==> src/rtl/g_reg_flags.sv <==
// g_reg_flags: G result register with Z/N/C/V flag capture, condition-code
// evaluation, and a DEPTH-entry LIFO used to save/restore {G, flags} across
// interrupt and call sequences.
module g_reg_flags #(
  parameter int WIDTH = 16,
  parameter int DEPTH = 4
) (
  input  logic             clock,
  input  logic             resetn,
  input  logic [WIDTH-1:0] G_in,
  input  logic             G_write,
  input  logic             carry_in,
  input  logic             ovf_in,
  input  logic [2:0]       cond_sel,
  input  logic             push,
  input  logic             pop,
  input  logic             err_clr,
  output logic [WIDTH-1:0] G_out,
  output logic [3:0]       flags_out,
  output logic             G_cond_check,
  output logic             stack_full,
  output logic             stack_empty,
  output logic             stack_err
);

  localparam int CW = $clog2(DEPTH + 1);
  // Storage is addressed with exactly AW bits; for non-power-of-two DEPTH the
  // spare slots are simply never written.
  localparam int AW = (DEPTH > 1) ? $clog2(DEPTH) : 1;
  localparam int EW = WIDTH + 4;
  localparam logic [CW-1:0] DEPTH_C = CW'(DEPTH);

  // Flag bit positions within the {Z, N, C, V} nibble.
  localparam int FZ = 3;
  localparam int FN = 2;
  localparam int FC = 1;
  localparam int FV = 0;

  logic [WIDTH-1:0] g_q, g_d;
  logic [3:0]       flags_q, flags_d;
  logic [CW-1:0]    count_q, count_d;
  logic             err_q, err_d;

  logic [EW-1:0]    stack_mem [2**AW];

  logic             full, empty;
  logic             push_ok, pop_ok, err_ev;
  logic [AW-1:0]    wr_idx, rd_idx;
  logic [EW-1:0]    top_entry;

  assign full    = (count_q == DEPTH_C);
  assign empty   = (count_q == '0);

  // A push and pop together cancel each other and count as an error.
  assign push_ok = push & ~pop & ~full;
  assign pop_ok  = pop & ~push & ~empty;
  assign err_ev  = (push & pop) | (push & ~pop & full) | (pop & ~push & empty);

  assign wr_idx    = count_q[AW-1:0];
  // count > 0 whenever this is used, and count-1 < DEPTH <= 2**AW, so the
  // modulo-2**AW subtraction yields the correct top slot.
  assign rd_idx    = wr_idx - AW'(1);
  assign top_entry = stack_mem[rd_idx];

  // Next-state for G, flags, stack count and sticky error.
  always_comb begin
    g_d     = g_q;
    flags_d = flags_q;
    count_d = count_q;
    err_d   = err_q;

    // G_write has priority over a restoring pop; the popped entry is dropped.
    if (G_write) begin
      g_d         = G_in;
      flags_d[FZ] = (G_in == '0);
      flags_d[FN] = G_in[WIDTH-1];
      flags_d[FC] = carry_in;
      flags_d[FV] = ovf_in;
    end else if (pop_ok) begin
      g_d     = top_entry[EW-1:4];
      flags_d = top_entry[3:0];
    end

    if (push_ok) begin
      count_d = count_q + CW'(1);
    end else if (pop_ok) begin
      count_d = count_q - CW'(1);
    end

    // A new error on the clearing edge keeps the flag set.
    if (err_ev) begin
      err_d = 1'b1;
    end else if (err_clr) begin
      err_d = 1'b0;
    end
  end

  // Control/state registers with asynchronous active-low reset.
  always_ff @(posedge clock or negedge resetn) begin
    if (!resetn) begin
      g_q     <= '0;
      flags_q <= 4'b1000;
      count_q <= '0;
      err_q   <= 1'b0;
    end else begin
      g_q     <= g_d;
      flags_q <= flags_d;
      count_q <= count_d;
      err_q   <= err_d;
    end
  end

  // Stack storage: saves the pre-edge {G, flags}; contents need no reset.
  always_ff @(posedge clock) begin
    if (push_ok && resetn) begin
      stack_mem[wr_idx] <= {g_q, flags_q};
    end
  end

  // Condition-code decode from the registered flags.
  always_comb begin
    G_cond_check = 1'b0;
    case (cond_sel)
      3'b000:  G_cond_check = flags_q[FZ];
      3'b001:  G_cond_check = ~flags_q[FZ];
      3'b010:  G_cond_check = flags_q[FN] ^ flags_q[FV];
      3'b011:  G_cond_check = ~(flags_q[FN] ^ flags_q[FV]);
      3'b100:  G_cond_check = flags_q[FC];
      3'b101:  G_cond_check = ~flags_q[FC];
      3'b110:  G_cond_check = 1'b1;
      default: G_cond_check = 1'b0;
    endcase
  end

  assign G_out       = g_q;
  assign flags_out   = flags_q;
  assign stack_full  = full;
  assign stack_empty = empty;
  assign stack_err   = err_q;

endmodule

==> config.mk <==
export PLATFORM = ihp-sg13g2
export DESIGN_NAME = g_reg_flags
export DESIGN_NICKNAME = d
export VERILOG_FILES = /design/src/rtl/g_reg_flags.sv
export SDC_FILE = /design/constraint.sdc
export NUM_CORES = 1
export LEC_CHECK = 0
export BUFFER_PORTS_ARGS = -buffer_cell sg13g2_buf_2
export CORE_UTILIZATION = 39
export DETAILED_ROUTE_END_ITERATION = 16
export SETUP_SLACK_MARGIN = 0.2
export SKIP_LAST_GASP = 1
export SLEW_MARGIN = 25
export SYNTH_ARGS = -nofsm -noshare
export SYNTH_HDL_FRONTEND = slang
export SYNTH_SLANG_ARGS = --single-unit
==> constraint.sdc <==
create_clock -name clock -period 1.9 [get_ports clock]
set_input_delay 0.19 -clock clock [delete_from_list [all_inputs] [get_ports clock]]
set_output_delay 0.19 -clock clock [all_outputs]
set_load 0.01 [all_outputs]
==> metrics.txt, run 1 <==
outcome finished, violations left; failing checks fanout limit; Num Clock Sinks 104; # DRC 0; Metal3 Wirelength 7061 um; # Post-CTS Setup Buffers 0; ANT cells 0; Die X-Extent 186.2 um; hold slack 76.57 ps; Slew HR 85.60%; crit path DAT 1570 ps; Worst-Skew Late Latency 300 ps; Worst Path Max Fanout 8; Fin. Hold Viols 0; Max Freq 0.7178 GHz; max-fanout violation count 1; most frequent cells in the layout dfrbpq_1 (104), mux2_1 (81), tiehi (80); hold path depth 3; Syn Inst Count 354; Synth cell types 32; nature of the critical path endpoint flop; Synth Flop Type dfrbpq_1; layout net count 533; clock root buffer buf_8; post-synth design cell area 8911 um2; fill count 1247; commonest non-fill, non-tap cell in the layout dfrbpq_1; first-pass GRT wire length 24020 um; initial antenna violation count 0; RePlAce Congestion 0.4886; RSZ-0062 raised after global routing false; grt total ovfl 0; setup TNS 0 ps; # setup viols final 0; skew final 5.736 ps; Metal4 WL 149 um; total CTS buffers 17; WL/cell 30.09 um; Pre-Repair DR Iteration Count 4; ratio of cells with drive above 1 in the final layout 14.84%; CTS resizes 0; fin crit share 73.32%; flops & latches, synth 104; Multi-input gate area 3222 um2; post-synthesis sequential area ratio 57.18%; CP Class reg2reg; routed vias 3069; CTS Hold Bufs 0; die area 34650 um2; DRT iter0 DRCs 116; CP required 2080 ps; Final Max Tran Viols 0; H-tree depth 4; Tapcell Cnt 0; PD cells 780.2 nW/um2; number of routed nets with antenna violations 0; Clock transition at path regs 30 ps; Critical Path Start Type flop; fin crit period 1393 ps; Total GRT Usage 6.268%; DR vias/cell 5.994; die height 186.2 um; Final Power 0.008201 W; Lkg Pwr 798.5 nW; clk buf depth 2; Worst R2R Path Depth 5; detailed-placement wirelength estimate 11540 um; number of placed I/O pins 51; synthesized area per cell 25.17 um2; worst vdd ir 6528 uV; Metal2 WL 8196 um; # rows 39; Core Box Area 22220 um2; YS warnings 1; Min-Delay Path Class in2reg; CTS tree done; maximum capacitance violations 0; largest net degree at the start of global routing 17; flop-to-flop setup slack 510 ps; vias in the first global route 3364; Starting Density 40.10%; Least-Margin Pin Slew 361.1 ps; Storage cell area 5095 um2; final wirelength 15410 um; number of I/O port buffers 50; Layout area overhead 17.98%
==> kinds of logic after synthesis <==
kind of cell / Yosys count / share of synthesized area [%]
DFF: 104 / 57.18
muxes: 101 / 25.05
buffers and inverters: 50 / 6.578
AOI/OAI and AO/OA: 49 / 5.491
and+or+nand+nor: 46 / 5.132
xor gates and xnor gates: 3 / 0.4887
other: 1 / 0.08146
==> per-layer routing <==
metal / track usage, % / part of all wire (%) / vias to the layer above
Metal1: - / - / 1629
Metal2: 15.15 / 53 / 1404
Metal3: 10.33 / 46 / 36
Metal4: 0.06457 / 0.97 / 0
Metal5: 0 / 0 / -
==> synth_stat cells (all sizes together), types with 2 or more instances <==
cell / number / area, um2
and3: 2 / 25.40
nand3: 19 / 172.4
mux2: 81 / 1470
nor2: 2 / 14.52
buf: 29 / 466.3
inv: 21 / 119.8
o21ai: 3 / 27.22
nand2: 5 / 39.92
nor4: 4 / 43.55
xnor2: 3 / 43.55
a221oi: 2 / 29.03
nor2b: 5 / 48.99
a21oi: 26 / 235.9
dfrbpq: 104 / 5095
a22oi: 17 / 184.4
mux4: 20 / 762.0
and4: 3 / 48.99
==> flip-flops by register name, indices dropped and copies added (netlist names) <==
name,cells
G_out,16
flags_out,4
stack_mem,80
stack_err,1
count_q,3
==> power breakdown <==
group | switching (W) | internal (W) | total, W
Sequential | 0.000387 | 0.00421 | 0.00460
Clock | 0.000648 | 0.00127 | 0.00192
Combinational | 0.000619 | 0.00106 | 0.00168
==> worst max-delay path: stages (launching register included) <==
cell      delay, ps
dfrbpq_1        220
or3_1           290
inv_4            50
and3_2          220
buf_1           270
mux2_1          220
==> through the flow <==
step                cells  setup slack, ps  instance area, um2  util (%)
floorplan             433            929.8                9484         -
global placement      487            420.6                9720     43.74
detailed placement    487            398.3                9720     43.74
CTS                   512            471.8               10510     47.31
global route          512            381.2               10510     47.31
finish                512            506.9               10510     47.31
==> cell type report <==
class	instances	share of cell area (%)
Clock buffer	17	7.128
Clock inverter	8	0.4142
Inverter	21	1.139
Multi-Input combinational cell	199	30.65
Sequential cell	104	48.46
Tie cell	80	5.523
Timing Repair Buffer	83	6.679
==> path summary, 6_finish.rpt <==
| kind | to | from |
|---|---|---|
| worst max-delay path | stack_mem[0][18]$_DFFE_PP_ | count_q[0]$_DFFE_PN0P_ |
| max in group asynchronous | G_out[14]$_DFFE_PN0P_ | resetn |
| worst max register to register | stack_mem[0][18]$_DFFE_PP_ | count_q[0]$_DFFE_PN0P_ |
| worst min-delay path | G_out[10]$_DFFE_PN0P_ | G_in[10] |
| worst min register to register | stack_mem[1][15]$_DFFE_PP_ | stack_mem[1][15]$_DFFE_PP_ |
| min in group asynchronous | G_out[5]$_DFFE_PN0P_ | resetn |
Note: power is estimated with default switching activity, not from simulation.
==> inputs of run 2 (changes only) <==
==> constraint.sdc (replaced) <==
create_clock -name clock -period 1.4 [get_ports clock]
set_input_delay 0.14 -clock clock [delete_from_list [all_inputs] [get_ports clock]]
set_output_delay 0.14 -clock clock [all_outputs]
set_load 0.01 [all_outputs]
==> metrics.txt, run 2 (same netlist as run 1, synthesis figures left out) <==
max-fanout violation count 1 (unchanged); final wirelength 15840 um (was 15410 um); Starting Density 40.10% (unchanged); Tapcell Cnt 0 (unchanged); largest net degree at the start of global routing 17 (unchanged); setup TNS 0 ps (unchanged); sequential share of power 55.9% (was 56.1%); DRT iter0 DRCs 173 (was 116); clk buf depth 2 (unchanged); commonest non-fill, non-tap cell in the layout dfrbpq_1 (unchanged); crit path DAT 990 ps (was 1570 ps); initial antenna violation count 0 (unchanged); nature of the critical path endpoint primary output (was flop); Multi-input gate area 3222 um2 (unchanged); # DRC 0 (unchanged); layout net count 547 (was 533); Worst Setup Slack, final 272.9 ps (was 506.9 ps); detailed-placement wirelength estimate 11830 um (was 11540 um); Largest Register stack_mem (unchanged); placed cell area 9836 um2 (was 9720 um2); Layout area overhead 20.38% (was 17.98%); clock root buffer buf_8 (unchanged); most frequent cells in the layout dfrbpq_1 (101), mux2_1 (81), tiehi (80) (was dfrbpq_1 (104), mux2_1 (81), tiehi (80)); total CTS buffers 17 (unchanged); grt total ovfl 0 (unchanged); internal power 0.008934 W (was 0.006546 W); # setup viols final 0 (unchanged); die area 34650 um2 (unchanged); Max Freq 0.8872 GHz; CP required 1260 ps (was 2080 ps); Clk pwr share 23.2% (was 23.4%); Critical Path Start Type flop (unchanged); ANT cells 0 (unchanged); first-pass GRT wire length 24570 um (was 24020 um); Final Max Tran Viols 0 (unchanged); Gate power share 20.9% (was 20.5%); fin crit period 1127 ps; WL/cell 30.12 um (was 30.09 um); Die X-Extent 186.2 um (unchanged); worst vdd ir 7072 uV (was 6528 uV); DR vias/cell 5.966 (was 5.994); P_sw 0.002253 W (was 0.001654 W); Least-Margin Pin Slew 299.9 ps (was 361.1 ps); routed vias 3138 (was 3069); Pre-Repair DR Iteration Count 4 (unchanged); Total GRT Usage 6.385% (was 6.268%); Clock transition at path regs 30 ps (about the same); number of routed nets with antenna violations 0 (unchanged); switching portion of total power 20.14% (was 20.17%); RePlAce Congestion 0.4869 (was 0.4886); Core Box Area 22220 um2 (unchanged); number of I/O port buffers 50 (unchanged); number of placed I/O pins 51 (unchanged); fill count 1237 (was 1247); cell area after layout 10730 um2 (was 10510 um2); Lkg Pwr 792.6 nW (was 798.5 nW); utilization after layout 48.28% (was 47.31%); skew final 2.941 ps (was 5.736 ps); failing checks fanout limit (unchanged); ratio of cells with drive above 1 in the final layout 18.44% (was 14.84%); max FFs per register 80 (unchanged); Num Clock Sinks 104 (unchanged); CTS tree done (unchanged); RSZ-0062 raised after global routing false (unchanged); Min-Delay Path Class in2reg (unchanged); Final Power 0.01119 W (was 0.008201 W); Storage cell area 5100 um2 (was 5095 um2); CP Class reg2out (was reg2reg); Setup WS pre-CTS 145.2 ps (was 398.3 ps); Worst-Skew Late Latency 290 ps (was 300 ps); PD cells 1043 nW/um2 (was 780.2 nW/um2); Fin. Hold Viols 0 (unchanged); Slew HR 88.04% (was 85.60%); # rows 39 (unchanged); H-tree depth 4 (unchanged); vias in the first global route 3399 (was 3364); fin crit share 80.51%; maximum capacitance violations 0 (unchanged); outcome finished, violations left (unchanged); die height 186.2 um (unchanged); Worst Path Max Fanout 7 (was 8)
==> run 2: path summary, 6_finish.rpt <==
kind                                                start                   endpoint  slack [ps]  depth (start not counted)
worst min register to register  stack_mem[3][6]$_DFFE_PP_  stack_mem[3][6]$_DFFE_PP_         320                          1
worst max register to register     count_q[1]$_DFFE_PN0P_   flags_out[3]$_DFFE_PN1P_         280                          5
min in group asynchronous                          resetn     count_q[0]$_DFFE_PN0P_         210                          2
max in group asynchronous                          resetn       G_out[9]$_DFFE_PN0P_         800                          3
worst max-delay path             flags_out[0]$_DFFE_PN0P_               G_cond_check         270                          5
worst min-delay path                             carry_in   flags_out[1]$_DFFE_PN0P_          20                          3
==> run 2: final cells by class <==
| type | count | share of cell area, % |
|---|---|---|
| clock buffer | 17 | 6.986 |
| clock inverter | 8 | 0.4060 |
| multi-input combinational | 199 | 30.04 |
| sequential | 104 | 47.55 |
| timing repair buffer | 97 | 8.491 |
| tie | 80 | 5.413 |
| inverter | 21 | 1.116 |
==> run 2: power groups by stage <==
stage	registers (W)	clock network, W	logic (W)
finish	0.00626	0.00259	0.00234
global route	0.00638	0.00274	0.00254
CTS	0.00627	0.00263	0.00234
detailed placement	0.00631	0	0.00232
global placement	0.00627	0	0.00228
floorplan	0.00608	0	0.00200
==> run 2: critical path, stage by stage, from the launching register on <==
cell	delay [ps]
dfrbpq_2	230
xnor2_1	110
nand3b_1	90
o21ai_1	60
xnor2_1	110
buf_2	100
==> run 2: layer usage <==
layer / part of all wire, % / up-vias / GRT usage (%) / wire, um
Metal5: 0 / - / 0 / 0
Metal3: 45 / 55 / 10.60 / 7067
Metal2: 53 / 1419 / 15.33 / 8425
Metal1: - / 1664 / - / -
Metal4: 2.2 / 0 / 0.07748 / 350
==> run 2: repair_timing <==
action	in CTS	in global routing
cloned	0	0
pin swaps	0	1
hold buffers	0	0
resized for setup	3	10
setup endpoints to repair	13	39
setup buffers	2	7
==> run 2: metrics by stage <==
stage / hold WS [ps] / instances
2_1_floorplan: 237.0 / 433
3_3_place_gp: 307.9 / 492
3_5_place_dp: 309.3 / 492
4_1_cts: 7.515 / 519
5_1_grt: 8.906 / 526
6_report: 23.82 / 526
